**src/rtl/lock_pkg.sv**
```systemverilog
// Shared types and default constants for the lock supervisor.
//   state_e       : supervisor FSM state encoding (2-bit)
//   DEF_*         : default parameter values used by the top module
//   FAIL_W        : width of the consecutive-failure counter
package lock_pkg;

    typedef enum logic [1:0] {
        IDLE     = 2'd0,
        UNLOCKED = 2'd1,
        LOCKOUT  = 2'd2
    } state_e;

    localparam int unsigned DEF_UNLOCK_CYCLES  = 8;
    localparam int unsigned DEF_MAX_FAIL       = 3;
    localparam int unsigned DEF_LOCKOUT_CYCLES = 16;
    localparam int unsigned DEF_TW             = 8;
    localparam int unsigned FAIL_W             = 4;

endpackage

```
**src/rtl/lock_supervisor_if.sv**
```systemverilog
// Signal bundle between the serial-code lock and its supervisor.
//   openlock, alarm : status levels driven by the lock
//   door_unlock     : door actuator enable
//   siren, lockout  : lockout indicators; lockout gates the lock's serial input
//   fail_count      : consecutive wrong-code count
// master : lock side (drives status, observes supervisor outputs)
// slave  : supervisor side
interface lock_supervisor_if;
    import lock_pkg::*;

    logic              openlock;
    logic              alarm;
    logic              door_unlock;
    logic              siren;
    logic              lockout;
    logic [FAIL_W-1:0] fail_count;

    modport master (
        output openlock,
        output alarm,
        input  door_unlock,
        input  siren,
        input  lockout,
        input  fail_count
    );

    modport slave (
        input  openlock,
        input  alarm,
        output door_unlock,
        output siren,
        output lockout,
        output fail_count
    );

endinterface

```
**src/rtl/lock_edge_det.sv**
```systemverilog
// Rising-edge detector with a history register that resets to 1, so a level
// already high when reset is released does not count as an edge.
//   clk     : system clock
//   rst     : synchronous active-low reset
//   i_level : level input, sampled at posedge
//   o_rise  : high while i_level is 1 and was 0 at the previous edge
module lock_edge_det (
    input  logic clk,
    input  logic rst,
    input  logic i_level,
    output logic o_rise
);

    logic r_prev;

    always_ff @(posedge clk) begin
        if (!rst) begin
            r_prev <= 1'b1;
        end else begin
            r_prev <= i_level;
        end
    end

    assign o_rise = i_level & ~r_prev;

endmodule

```
**src/rtl/lock_supervisor.sv**
```systemverilog
// Supervisor for the serial-code lock: turns an openlock event into a timed
// door-unlock strobe and escalates MAX_FAIL consecutive alarm events into a
// timed lockout with siren. All outputs are registered (Moore).
//   clk  : system clock
//   rst  : synchronous active-low reset
//   bus  : lock_supervisor_if.slave (openlock/alarm in; door_unlock, siren,
//          lockout, fail_count out)
module lock_supervisor
    import lock_pkg::*;
#(
    parameter int unsigned UNLOCK_CYCLES  = DEF_UNLOCK_CYCLES,
    parameter int unsigned MAX_FAIL       = DEF_MAX_FAIL,
    parameter int unsigned LOCKOUT_CYCLES = DEF_LOCKOUT_CYCLES,
    parameter int unsigned TW             = DEF_TW
) (
    input logic              clk,
    input logic              rst,
    lock_supervisor_if.slave bus
);

    localparam logic [TW-1:0]     UNLOCK_INIT  = TW'(UNLOCK_CYCLES - 1);
    localparam logic [TW-1:0]     LOCKOUT_INIT = TW'(LOCKOUT_CYCLES - 1);
    localparam logic [FAIL_W-1:0] FAIL_MAX     = FAIL_W'(MAX_FAIL);

    state_e            r_state;
    logic [TW-1:0]     r_timer;
    logic [FAIL_W-1:0] r_fail;
    logic              r_door;
    logic              r_siren;
    logic              r_lockout;

    logic              w_open_ev;
    logic              w_alarm_ev;
    logic [FAIL_W-1:0] w_fail_inc;
    logic              w_alarm_locks;

    lock_edge_det u_open_det (
        .clk     (clk),
        .rst     (rst),
        .i_level (bus.openlock),
        .o_rise  (w_open_ev)
    );

    lock_edge_det u_alarm_det (
        .clk     (clk),
        .rst     (rst),
        .i_level (bus.alarm),
        .o_rise  (w_alarm_ev)
    );

    // Outside LOCKOUT r_fail < MAX_FAIL <= 15, so the increment cannot wrap.
    assign w_fail_inc    = r_fail + FAIL_W'(1);
    assign w_alarm_locks = (w_fail_inc >= FAIL_MAX);

    always_ff @(posedge clk) begin
        if (!rst) begin
            r_state   <= IDLE;
            r_timer   <= '0;
            r_fail    <= '0;
            r_door    <= 1'b0;
            r_siren   <= 1'b0;
            r_lockout <= 1'b0;
        end else begin
            case (r_state)
                IDLE, UNLOCKED: begin
                    if (w_alarm_ev) begin
                        // Alarm wins over a same-cycle open and aborts an unlock.
                        r_door <= 1'b0;
                        if (w_alarm_locks) begin
                            r_state   <= LOCKOUT;
                            r_timer   <= LOCKOUT_INIT;
                            r_fail    <= FAIL_MAX;
                            r_siren   <= 1'b1;
                            r_lockout <= 1'b1;
                        end else begin
                            r_state <= IDLE;
                            r_fail  <= w_fail_inc;
                        end
                    end else if (r_state == IDLE) begin
                        if (w_open_ev) begin
                            r_state <= UNLOCKED;
                            r_timer <= UNLOCK_INIT;
                            r_fail  <= '0;
                            r_door  <= 1'b1;
                        end
                    end else if (r_timer == '0) begin
                        r_state <= IDLE;
                        r_door  <= 1'b0;
                    end else begin
                        // Re-opening while unlocked does not restart the timer.
                        r_timer <= r_timer - TW'(1);
                    end
                end
                LOCKOUT: begin
                    if (r_timer == '0) begin
                        r_state   <= IDLE;
                        r_fail    <= '0;
                        r_siren   <= 1'b0;
                        r_lockout <= 1'b0;
                    end else begin
                        r_timer <= r_timer - TW'(1);
                    end
                end
                default: begin
                    r_state   <= IDLE;
                    r_timer   <= '0;
                    r_fail    <= '0;
                    r_door    <= 1'b0;
                    r_siren   <= 1'b0;
                    r_lockout <= 1'b0;
                end
            endcase
        end
    end

    assign bus.door_unlock = r_door;
    assign bus.siren       = r_siren;
    assign bus.lockout     = r_lockout;
    assign bus.fail_count  = r_fail;

endmodule

```
**src/flat_wrapper.sv**
```systemverilog
// flat-port wrapper written by rule: the top's interface ports become plain ports
module lock_supervisor_flat import lock_pkg::*;
#(
    parameter int unsigned UNLOCK_CYCLES  = DEF_UNLOCK_CYCLES,
    parameter int unsigned MAX_FAIL       = DEF_MAX_FAIL,
    parameter int unsigned LOCKOUT_CYCLES = DEF_LOCKOUT_CYCLES,
    parameter int unsigned TW             = DEF_TW
)
  (clk, rst, bus_openlock, bus_alarm, bus_door_unlock, bus_siren, bus_lockout, bus_fail_count);
  lock_supervisor_if bus_i ();
  input logic clk;
  input logic rst;
  input wire logic [$bits(bus_i.openlock)-1:0] bus_openlock;
  input wire logic [$bits(bus_i.alarm)-1:0] bus_alarm;
  output wire logic [$bits(bus_i.door_unlock)-1:0] bus_door_unlock;
  output wire logic [$bits(bus_i.siren)-1:0] bus_siren;
  output wire logic [$bits(bus_i.lockout)-1:0] bus_lockout;
  output wire logic [$bits(bus_i.fail_count)-1:0] bus_fail_count;
  assign bus_i.openlock = bus_openlock;
  assign bus_i.alarm = bus_alarm;
  assign bus_door_unlock = bus_i.door_unlock;
  assign bus_siren = bus_i.siren;
  assign bus_lockout = bus_i.lockout;
  assign bus_fail_count = bus_i.fail_count;
  lock_supervisor #(.UNLOCK_CYCLES(UNLOCK_CYCLES), .MAX_FAIL(MAX_FAIL), .LOCKOUT_CYCLES(LOCKOUT_CYCLES), .TW(TW)) u_core (.clk(clk), .rst(rst), .bus(bus_i));
endmodule
```
**config.mk**
```make
export PLATFORM = ihp-sg13g2
export DESIGN_NAME = lock_supervisor_flat
export DESIGN_NICKNAME = d
export VERILOG_FILES = /design/src/rtl/lock_pkg.sv /design/src/rtl/lock_supervisor_if.sv /design/src/rtl/lock_edge_det.sv /design/src/rtl/lock_supervisor.sv /design/src/flat_wrapper.sv
export SDC_FILE = /design/constraint.sdc
export NUM_CORES = 1
export LEC_CHECK = 0
export BUFFER_PORTS_ARGS = -buffer_cell sg13g2_buf_4
export CAP_MARGIN = 20
export CORE_MARGIN = 20
export CORE_UTILIZATION = 45
export CTS_BUF_LIST = sg13g2_buf_8
export CTS_CLUSTER_DIAMETER = 50
export DETAILED_ROUTE_END_ITERATION = 6
export GPL_TIMING_DRIVEN = 0
export PLACE_DENSITY = 0.72
export SYNTH_ARGS = -nofsm -noshare
export SYNTH_HDL_FRONTEND = slang
export SYNTH_SLANG_ARGS = --single-unit
export TNS_END_PERCENT = 100
```
**constraint.sdc**
```tcl
create_clock -name clk -period 0.9 [get_ports clk]
set_input_delay 0.045 -clock clk [delete_from_list [all_inputs] [get_ports clk]]
set_output_delay 0.045 -clock clk [all_outputs]
set_load 0.01 [all_outputs]
```
After elaboration in Yosys (flattened, before gate mapping)
Index checks and enable logic that the tools add are counted.
{ "totals": {"elab_cells": 58, "regBits": 18, "inputBits": 4} }
{ "classes": {"magnitude_cmp": 1, "mux": 26, "bitwise_logic": 5, "n_eq_ne": 10, "reduce_logical": 7, "add_sub_neg": 2} }
{ "op_table": {"columns": ["cell", "count"], "rows": [
  ["$mux W8", 5],
  ["$mux W4", 5],
  ["$pmux W8 S2", 1],
  ["$mux W2", 5],
  ["$reduce_and A3 Y1", 3],
  ["$logic_not A8 Y1", 1],
  ["$pmux W4 S2", 1],
  ["$sub A8 B1 Y8 const B", 1],
  ["$mux W1", 6],
  ["$ne A3 B2 Y1 const B", 2],
  ["$add A4 B1 Y4 const B", 1],
  ["$ge A4 B2 Y1 const B", 1],
  ["$ne A2 B1 Y1 const B", 2],
  ["$ne A4 B2 Y1 const B", 1],
  ["$ne A4 B4 Y1 const B", 1],
  ["$pmux W1 S2", 2],
  ["$pmux W2 S2", 1],
  ["$ne A3 B3 Y1 const B", 1],
  ["$not A1 Y1", 3],
  ["$and A1 B1 Y1", 2],
  ["$eq A2 B1 Y1 const B", 1],
  ["$eq A2 B2 Y1 const B", 1],
  ["$logic_not A2 Y1", 1],
  ["$ne A2 B2 Y1 const B", 1],
  ["2 further kinds", 2]
]} }

Depth between registers and ports, before layout
Gate-level depths: netlist (run 1).
{ "depth": {"ltp_word": 6, "mapped_depth": 5} }

By module
From an unflattened synthesis (run 1), not the netlist that was laid out.
{ "unflattened": {"cells_unflattened": 117, "hier_area_um2": 1707.4} }
{ "modules_own_cells": {"columns": ["module", "area_each_um2", "instances", "seq_area_each_um2", "cells_per_inst"], "rows": [
  ["lock_supervisor", 1551.3, 1, 685.8, 109],
  ["lock_edge_det", 78.0, 2, 49.0, 4]
]} }

Least setup slack after synthesis (run 1)
No wires, ideal clock.
{ "synth_path": {"path_type": "flip-flop to flip-flop", "startpoint": "reg u_core.r_timer[0]", "endpoint": "reg u_core.r_timer[6]", "synth_period_minus_slack_ps": 865, "path_slack_ps": 35, "t_arrival_ps": 743, "stages_incl_launch_ff": 5, "path_buffers": 0, "path_cell_list": "dfrbpq_1 > nor4_2 > nand3b_1 > a221oi_1 > o21ai_1"} }
{ "synth_via": {"elab_chain_cells": 5, "word_cells_on_any_way": 6} }
{ "synth_lines": {"columns": ["element", "line", "source"], "rows": [
  ["start: declaration", "lock_supervisor.sv:26", "logic [TW-1:0] r_timer;"],
  ["start signal: assignment", "lock_supervisor.sv:91", "r_timer <= r_timer - TW'(1);"],
  ["start signal: assignment", "lock_supervisor.sv:101", "r_timer <= r_timer - TW'(1);"],
  ["$sub A8 B1 Y8 / $logic_not A8 Y1 (equally long branches)", null, null],
  ["$mux W8 (*)", "lock_supervisor.sv:86, lock_supervisor.sv:95", null],
  ["$mux W8", "lock_supervisor.sv:79", "end else if (r_state == IDLE) begin"],
  ["$mux W8", "lock_supervisor.sv:66", "if (w_alarm_ev) begin"],
  ["$pmux W8 S2 (*)", "lock_supervisor.sv:64", "case (r_state)"]
]} }
Mark *: on every way between the ends. The rest lies on a longest branch, timed or not.
A chain may end at the register's enable or synchronous reset.

Final worst setup path (run 1)
{ "layout_path": {"startpoint": "reg u_core.r_timer[1]", "endpoint": "reg u_core.r_timer[5]"} }
Same word-level chain as after synthesis.

==> results.md, run 1 <==
- Max Root-Sink Buffers: 2
- Yosys reg bits: 16
- Post-DRT Antenna Nets: 0
- DIE HEIGHT: between 100 and 150 um
- Hold depth: 2
- Synth cell types: 27
- Die area: between 10000 and 15000 um^2
- TritonCTS buffer count: 5
- Metal3 WL post-DR: between 1500 and 2000 um
- Post-Syn Instances: around 120
- Syn Area/Cell: between 15 and 20 um^2
- Final worst slack: -0.0726 ns
- Vias in the first global route: about 970
- Sequential cell fraction of total power: 0.554
- DIE WIDTH: ~100 um
- Min-Delay Endpoint: u_core.u_open_det.r_prev
- Leakage: roughly 89 nW
- Hold Path Class: in -> reg
- Dominant cell type by area after synthesis: dfrbpq_1
- Io pins: 11
- # setup viols final: 12
- I/O Buffers: 8
- Final worst path period need: between 0.9 and 1 ns
- Clock network power share: 0.330
- Post-Route WL: 3460 um
- R2R cell count: 5
- Max Slew Vio Count: 0
- Total area of sequential cells: 795 um^2
- Critical R2R Capture: u_core.r_timer[5]
- DR iter-0 viols: 55
- Critical Path Source Type: register
- Nets: 169
- Psw: 0.000340 W
- Overall via count from detail_route: about 990
- Tcrit/Tclk final: 1.08
- Metal2 Usage GRT: 0.117
- Maxcap violations: 0
- Mapped Area: approximately 1800 um^2
- Starting Density: 0.499
- Peak supply drop: a little over 5 mV
- Relative slew margins: 0.912
- Pwr per Cell Area: between 700 and 800 nW/um^2
- Crit end category: register
- Clock latency at the later pin of the worst-skew pair: between 0.1 and 0.15 ns
- Critical Path AT: between 0.9 and 1 ns
- Core Footprint: between 3000 and 4000 um^2
- R2r setup slk: -0.07 ns
- Top cells by area, synth: dfrbpq_1, a21oi_1, nand2_1, o21ai_1, nor4_1
- Metal3 usage: 0.0804
- Worst Clk Skew: around 0.0021 ns
- Slew @ Worst Pin: ~0.22 ns
- Largest stage delay on the critical path: ~0.28 ns
- Metal4 Use GR: 0
- Num rows: 15
- Setup TNS: -0.467 ns
- All-Layer GR Usage: 0.0482
- Clock root buffer: buf_8
- Synth top area share: 0.444
- Fmax: 1.03 GHz
- Status: finished with violations
- DRC: 0
- Multi-input logic area: about 930 um^2
- Pins over their fanout limit: 0
- Int Pwr: 0.00150 W
- Worst path cell trace: buf_1 -> or4_1 -> nor3_2 -> nand4_1 -> o21ai_1
- First-pass GRT wire length: about 5600 um
- Hold Crit Start: bus_openlock
- Share of cells above drive strength 1: 0.270
- TAP cells: 0
- Largest net degree at the start of global routing: 9
- Count leader, synth: a21oi_1
- Commonest cells post-synth: a21oi_1, dfrbpq_1, nand2_1, o21ai_1, nor3_1
- Routability cong.: slightly below 0.5
- Failing checks: negative setup slack
- Antenna cells: 0
- Gate power share: 0.117
- Share of the yosys chip area belonging to registers: 0.444
- Slowest CP cell: or4_1
- Routed length per placed instance: around 21 um
- TritonRoute pass-1 iters: 4
- Critical path class: reg -> reg
- Unrepaired setup endpoints after global routing: true
- Detailed placement HPWL: ~2300 um
- Worst r2r src: u_core.r_timer[1]
- Hold buffers post-CTS: 0
- YS warnings: 1
- WL Metal2: ~1800 um
- Most crowded layer after global routing: Metal2
- Primary FF master, synth: dfrbpq_1
- Switch share: 0.185
- Hold slack final: roughly 0.068 ns
- DR vias/cell: 6.06
- Grt ovf: 0
- Fillers: 182
- Hold Vio Cnt, Final: 0
- CP required: about 0.9 ns
- CTS clk-pin slew, worst paths: 0.02 ns
- P&R area growth vs syn: 32.6%
- Clock sink total: 16
- Initial antenna violation count: 0
- Max FO, Critical Path: 4
- Metal4 Wirelength: around 160 um
- H-Tree Depth: 2
- TritonCTS clock tree: done
power by group through the flow:
| stage | clock (W) | combinational, W | sequential [W] |
|---|---|---|---|
| after global placement | 0 | 0.000161 | 0.00102 |
| after global routing | 0.000647 | 0.000237 | 0.00102 |
| final | 0.000607 | 0.000214 | 0.00102 |
| after floorplan | 0 | 0.000123 | 0.00102 |
| after CTS | 0.000618 | 0.000189 | 0.00102 |
| after detailed placement | 0 | 0.000166 | 0.00102 |
flip-flops by register name, summed over array words and instances (netlist names):
signal	count
u_core.bus.siren	1
u_core.bus.door_unlock	1
u_core.r_timer	8
u_core.u_open_det.r_prev	1
u_core.bus.fail_count	2
u_core.u_alarm_det.r_prev	1
u_core.r_state	2
worst max path at each step:
stage	depth (start not counted)	slack, ns	endpoint	start
2_1_floorplan	4	0.03	u_core.r_timer[6]	u_core.r_timer[0]
4_1_cts	4	-0.02	u_core.bus.fail_count[1]	u_core.r_timer[3]
5_1_grt	4	-0.16	u_core.bus.fail_count[1]	u_core.r_timer[1]
3_5_place_dp	6	-0.20	u_core.bus.fail_count[1]	u_core.r_state[0]
3_3_place_gp	4	-0.09	u_core.bus.siren	u_core.r_timer[0]
6_report	5	-0.07	u_core.r_timer[5]	u_core.r_timer[1]
kinds of logic after synthesis:
kind of cell,Yosys count,synth area share
AOI/OAI and AO/OA,35,0.203
buffers and inverters,13,0.0565
DFF,16,0.444
and+or+nand+nor,51,0.289
other,2,0.00821
cell type report:
cell class	count	share of cell area
multi-input cells	86	0.396
tie cells	18	0.0557
flip-flops and latches	16	0.339
clock buffers	5	0.0503
plain buffers	7	0.0286
repair buffers	25	0.115
inverters	6	0.0155
metrics by stage:
step / util / worst slack [ns] / instances / instance area, um^2 / total power [W]
floorplan: - / 0.0348 / 133 / 1880 / 0.00114
global placement: 0.565 / -0.0856 / 141 / 2000 / 0.00118
detailed placement: 0.573 / -0.197 / 145 / 2030 / 0.00119
CTS: 0.642 / -0.0193 / 157 / 2270 / 0.00183
global route: 0.663 / -0.159 / 163 / 2340 / 0.00191
finish: 0.663 / -0.0726 / 163 / 2340 / 0.00184
critical path, delay by kind of cell (launching register included):
kind | cells | cell delay [ns]
AO/OA/AOI/OAI | 1 | 0.06
buffers and inverters | 1 | 0.07
flip-flops | 1 | 0.19
AND/OR/NAND/NOR | 3 | 0.52
metal layers:
layer / up-vias / share of wire
Metal5: - / 0
Metal4: 0 / 0.046
Metal3: 34 / 0.45
Metal2: 441 / 0.51
Metal1: 513 / -
placed cells by master (no fill, tap or decap), types with 3 or more instances in the layout:
master	instances
buf_1	16
nor4_2	4
buf_4	11
dfrbpq_1	10
nand2b_1	6
a21oi_1	14
dfrbpq_2	6
and2_1	3
tiehi	16
nand2_1	9
buf_2	4
nor4_1	4
inv_1	4
nor3_1	5
a21o_1	3
o21ai_1	8
nor2_1	4
nand4_1	4
a21oi_2	3
a221oi_1	4
buf_8	6
repair_timing:
| action | CTS | global route |
|---|---|---|
| setup buffers | 7 | 6 |
| setup endpoints to repair | 13 | 14 |
| gates resized for setup | 17 | 6 |
| pin swaps | 11 | 12 |
Note: power is estimated with default switching activity, not from simulation.
==> inputs of run 2 (changes only) <==
--- a/config.mk
+++ b/config.mk
@@ -7,7 +7,7 @@
 export LEC_CHECK = 0
 export BUFFER_PORTS_ARGS = -buffer_cell sg13g2_buf_4
 export CAP_MARGIN = 20
-export CORE_MARGIN = 20
+export CORE_MARGIN = 17
 export CORE_UTILIZATION = 45
 export CTS_BUF_LIST = sg13g2_buf_8
 export CTS_CLUSTER_DIAMETER = 50
==> constraint.sdc (replaced) <==
create_clock -name clk -period 1 [get_ports clk]
set_input_delay 0.05 -clock clk [delete_from_list [all_inputs] [get_ports clk]]
set_output_delay 0.05 -clock clk [all_outputs]
set_load 0.01 [all_outputs]
==> run 2 against run 1 <==
  * The run now ends clean
  * Clock skew is essentially flat
  * Non-clock buffer count fell by 6
  * Clock power decreased by 10%
  * Critical endpoint is now u_core.r_timer[6]
==> results.md, run 2 (same netlist as run 1, synthesis figures left out) <==
- Status: complete, no violations
- Unrepaired setup endpoints after global routing: true
- Relative slew margins: 0.920
- TritonCTS clock tree: done
- Hold Vio Cnt, Final: 0
- All-Layer GR Usage: 0.0517
- DP Area: approximately 2000 um^2
- Detailed placement HPWL: 2360 um
- Most flops, register: u_core.r_timer
- Gate power share: 0.108
- DIE WIDTH: 96.7 um
- Fillers: about 200
- Clock network power share: 0.333
- Final instance area: 2260 um^2
- Max Slew Vio Count: 0
- Die area: between 9000 and 10000 um^2
- TritonRoute pass-1 iters: 4
- Largest net degree at the start of global routing: 9
- Int Pwr: 0.00134 W
- Post-DRT Antenna Nets: 0
- Final worst path period need: about 1 ns
- Antenna cells: 0
- Slowest CP cell: or4_1
- Delay-heaviest family, CP: simple AND/OR/NAND/NOR gates
- First-pass GRT wire length: 5210 um
- Nets: around 160
- P&R area growth vs syn: 27.9%
- Psw: just under 0.0003 W
- Hold Path Class: in -> reg
- Post-Route WL: 3230 um
- Crit path buffers/inverters: 1
- Routed length per placed instance: ~21 um
- Starting Density: 0.472
- CP required: 1.01 ns
- Critical Path AT: 1.00 ns
- Grt ovf: 0
- Metal4 Use GR: 0
- # setup viols final: 0
- Leakage: around 100 nW
- Finished Core Util: 0.604
- Crit end category: register
- Core Footprint: between 3000 and 4000 um^2
- Metal2 Usage GRT: 0.139
- Tcrit/Tclk final: 0.998
- Peak supply drop: 6.22 mV
- Largest stage delay on the critical path: 0.26 ns
- TritonCTS buffer count: 5
- Io pins: 11
- Routability cong.: approximately 0.48
- Max FFs per register: 8
- DIE HEIGHT: 96.7 um
- Most crowded layer after global routing: Metal2
- Slew @ Worst Pin: 0.199 ns
- Num rows: 16
- Initial antenna violation count: 0
- Maxcap violations: 0
- Max Root-Sink Buffers: 2
- Clock latency at the later pin of the worst-skew pair: about 0.14 ns
- Overall via count from detail_route: 928
- Worst Clk Skew: approximately 0.0018 ns
- DR iter-0 viols: between 80 and 90
- Fmax: between 1 and 1.5 GHz
- I/O Buffers: 8
- Pins over their fanout limit: 0
- Share of cells above drive strength 1: 0.255
- Critical path class: reg -> reg
- Hold buffers post-CTS: 0
- Critical Path Source Type: register
- Clock root buffer: buf_8
- Clock sink total: 16
- Vias in the first global route: 912
- Most frequent cells in the layout: a21oi_1, tiehi, buf_4
- Max FO, Critical Path: 4
- DR vias/cell: 5.91
- Sequential cell fraction of total power: 0.559
- Switch share: 0.180
- CTS clk-pin slew, worst paths: 0.02 ns
- H-Tree Depth: 2
- Metal3 usage: 0.0761
- Worst path cell trace: buf_2 -> or4_1 -> nor4_1 -> nand4_1 -> o21ai_1
- Pwr per Cell Area: about 730 nW/um^2
- DRC: 0
- TAP cells: 0
run 2: changes by cell type in the layout (fill, tap and decap cells not counted), sizes merged:
cell | previous run | this run
buf | 37 | 31
run 2: through the flow:
step	setup slack (ns)	power [W]	TNS [ns]	hold slack [ns]	std cells
6_report	0.00232	0.00164	0	0.0783	157
4_1_cts	0.00292	0.00162	0	0.0744	150
2_1_floorplan	0.135	0.00103	0	0.147	133
3_3_place_gp	0.0162	0.00106	0	0.215	141
5_1_grt	-0.0344	0.00170	-0.144	0.0825	157
3_5_place_dp	-0.0909	0.00107	-0.211	0.220	145
run 2: power by group through the flow:
stage                     clock network, W  registers [W]  logic [W]
after floorplan                          0       0.000916   0.000110
after global placement                   0       0.000919   0.000145
after detailed placement                 0       0.000920   0.000151
after CTS                         0.000555       0.000915   0.000154
after global routing              0.000585       0.000920   0.000195
final                             0.000546       0.000917   0.000177
run 2: timing repair:
action,in CTS,in global routing
pin swaps,1,11
gates cloned,0,0
resized for setup,6,13
endpoints found under the setup margin,8,12
setup buffers,0,7
run 2: layout make-up:
cell class / instances / area (um^2) / share of cell area
multi-input cells: 86 / 885 / 0.392
plain buffers: 7 / 67.1 / 0.0297
clock buffers: 5 / 118 / 0.0522
tie cells: 18 / 131 / 0.0578
inverters: 6 / 36.3 / 0.0161
repair buffers: 19 / 225 / 0.0995
flip-flops and latches: 16 / 798 / 0.353
run 2: path summary, 6_finish.rpt:
path | from | to | slack, ns | cells after the start
setup / recovery | u_core.r_timer[2] | u_core.r_timer[6] | 0.002 | 5
hold / removal | bus_openlock | u_core.u_open_det.r_prev | 0.08 | 2
setup reg to reg | u_core.r_timer[2] | u_core.r_timer[6] | 0.002 | 5
hold reg to reg | u_core.bus.siren | u_core.bus.siren | 0.31 | 2
run 2: routing by layer:
layer   up-vias  routed length, um
Metal5        -                  0
Metal4        0                102
Metal3       20               1280
Metal2      408               1840
Metal1      500                  -
==> inputs of run 3 (changes only) <==
==> constraint.sdc (replaced) <==
create_clock -name clk -period 1.1 [get_ports clk]
set_input_delay 0.055 -clock clk [delete_from_list [all_inputs] [get_ports clk]]
set_output_delay 0.055 -clock clk [all_outputs]
set_load 0.01 [all_outputs]
==> run 3 against run 2 <==
  * Via count down 2.3%
  * Sequential share of layout area up 1.1 points
  * First-iteration DRC count up 11%
  * Clock skew down 0.00050 ns
  * Clock power down 10%
  * Flip-flop and latch count unchanged
  * Non-clock buffer count down 7
  * Critical endpoint is now u_core.r_timer[5]
  * Largest cell class unchanged
==> results.md, run 3 (same netlist as run 1, synthesis figures left out) <==
- Clock sink total: 16
- I/O Buffers: 8
- Max FO, Critical Path: 6
- Antenna cells: 0
- Leakage: roughly 110 nW
- Critical Path Source Type: register
- Crit path buffers/inverters: 0
- Relative slew margins: 0.884
- Max Root-Sink Buffers: 2
- Slowest CP cell: or4_1
- Overall via count from detail_route: 907
- CTS clk-pin slew, worst paths: about 0.020 ns
- Hold buffers post-CTS: 0
- Num rows: 16
- Critical path class: reg -> reg
- Routability cong.: between 0.4 and 0.5
- Core Footprint: about 3700 um^2
- Starting Density: 0.472
- Metal3 WL post-DR: 1260 um
- DIE HEIGHT: 96.7 um
- Worst path cell trace: or4_1 -> nor3_1 -> nand4_1 -> o21ai_1
- Top Layer Used: Metal5
- WL Metal2: 1690 um
- TritonRoute pass-1 iters: 4
- Pwr per Cell Area: 679 nW/um^2
- Largest stage delay on the critical path: about 0.3 ns
- Largest net degree at the start of global routing: 9
- Post-Route WL: a little over 3000 um
- Finished Core Util: 0.575
- Detailed placement HPWL: 2360 um
- TritonCTS buffer count: 5
- Post CTS Setup Buffer Count: 0
- Most common cell after layout, fill and taps aside: a21oi_1
- TAP cells: 0
- Clock latency at the later pin of the worst-skew pair: 0.14 ns
- DIE WIDTH: ~97 um
- Die area: roughly 9300 um^2
- Slew @ Worst Pin: approximately 0.29 ns
- Share of cells above drive strength 1: 0.173
- # setup viols final: 0
- Max Slew Vio Count: 0
- Most frequent cells in the layout: a21oi_1, dfrbpq_1, tiehi
- Hold slack final: approximately 0.084 ns
- Pins over their fanout limit: 0
- DR iter-0 viols: between 90 and 100
- DRC: 0
- Maxcap violations: 0
- Status: complete, no violations
- CP required: roughly 1.1 ns
- Tcrit/Tclk final: 0.938
- Max FFs per register: 8
- Io pins: 11
- Worst Clk Skew: 0.00131 ns
- Grt ovf: 0
- All-Layer GR Usage: 0.0512
- Final worst path period need: 1.03 ns
- Unrepaired setup endpoints after global routing: true
- Vias in the first global route: between 900 and 1000
- Crit end category: register
- Fmax: about 0.97 GHz
- DR vias/cell: approximately 6.0
- First-pass GRT wire length: ~5200 um
- Most flops, register: u_core.r_timer
- Initial antenna violation count: 0
- H-Tree Depth: 2
- Routed length per placed instance: a little over 20 um
- Hold Vio Cnt, Final: 0
- Hold Path Class: in -> reg
- Critical Path AT: roughly 1.0 ns
- Post-DRT Antenna Nets: 0
- Peak supply drop: 5.56 mV
- Clock root buffer: buf_8
- P&R area growth vs syn: 21.9%
- Nets: approximately 160
- TritonCTS clock tree: done
- Delay-heaviest family, CP: simple AND/OR/NAND/NOR gates
- Metal4 Wirelength: a little over 100 um
run 3: per-stage QoR:
stage               power, W  area, um^2  TNS (ns)  instances  setup WS [ns]
floorplan           0.000933        1880         0        133          0.235
global placement    0.000967        2000         0        141          0.116
detailed placement  0.000974        2030         0        145        0.00914
CTS                  0.00147        2150         0        150        0.00342
global route         0.00152        2150   -0.0173        150        -0.0173
finish               0.00146        2150         0        150         0.0681
run 3: worst paths after layout:
path | start | to | slack (ns) | depth (start not counted)
worst min-delay path | bus_openlock | u_core.u_open_det.r_prev | 0.08 | 2
worst max register to register | u_core.r_timer[0] | u_core.r_timer[5] | 0.07 | 4
worst max-delay path | u_core.r_timer[0] | u_core.r_timer[5] | 0.07 | 4
worst min register to register | u_core.bus.siren | u_core.bus.siren | 0.31 | 2
run 3: area by class of cell:
type,count,area [um^2]
clock buffers,5,118
tie cells,18,131
flip-flops and latches,16,784
repair buffers,12,149
inverters,6,36.3
plain buffers,7,67.1
fillers,215,1590
multi-input cells,86,869
run 3: repair_timing:
action / in CTS / in global routing
endpoints found under the setup margin: 0 / 7
gates resized for setup: 0 / 4
endpoints found under the hold margin: 0 / 0
run 3: power by group:
group	internal, W	switching, W
registers	0.000813	0.0000179
logic	0.0000581	0.0000827
clock network	0.000333	0.000156
run 3: layer usage:
metal | global-route usage | vias up
Metal5 | 0 | -
Metal4 | 0 | 2
Metal3 | 0.0757 | 19
Metal2 | 0.138 | 402
Metal1 | - | 484
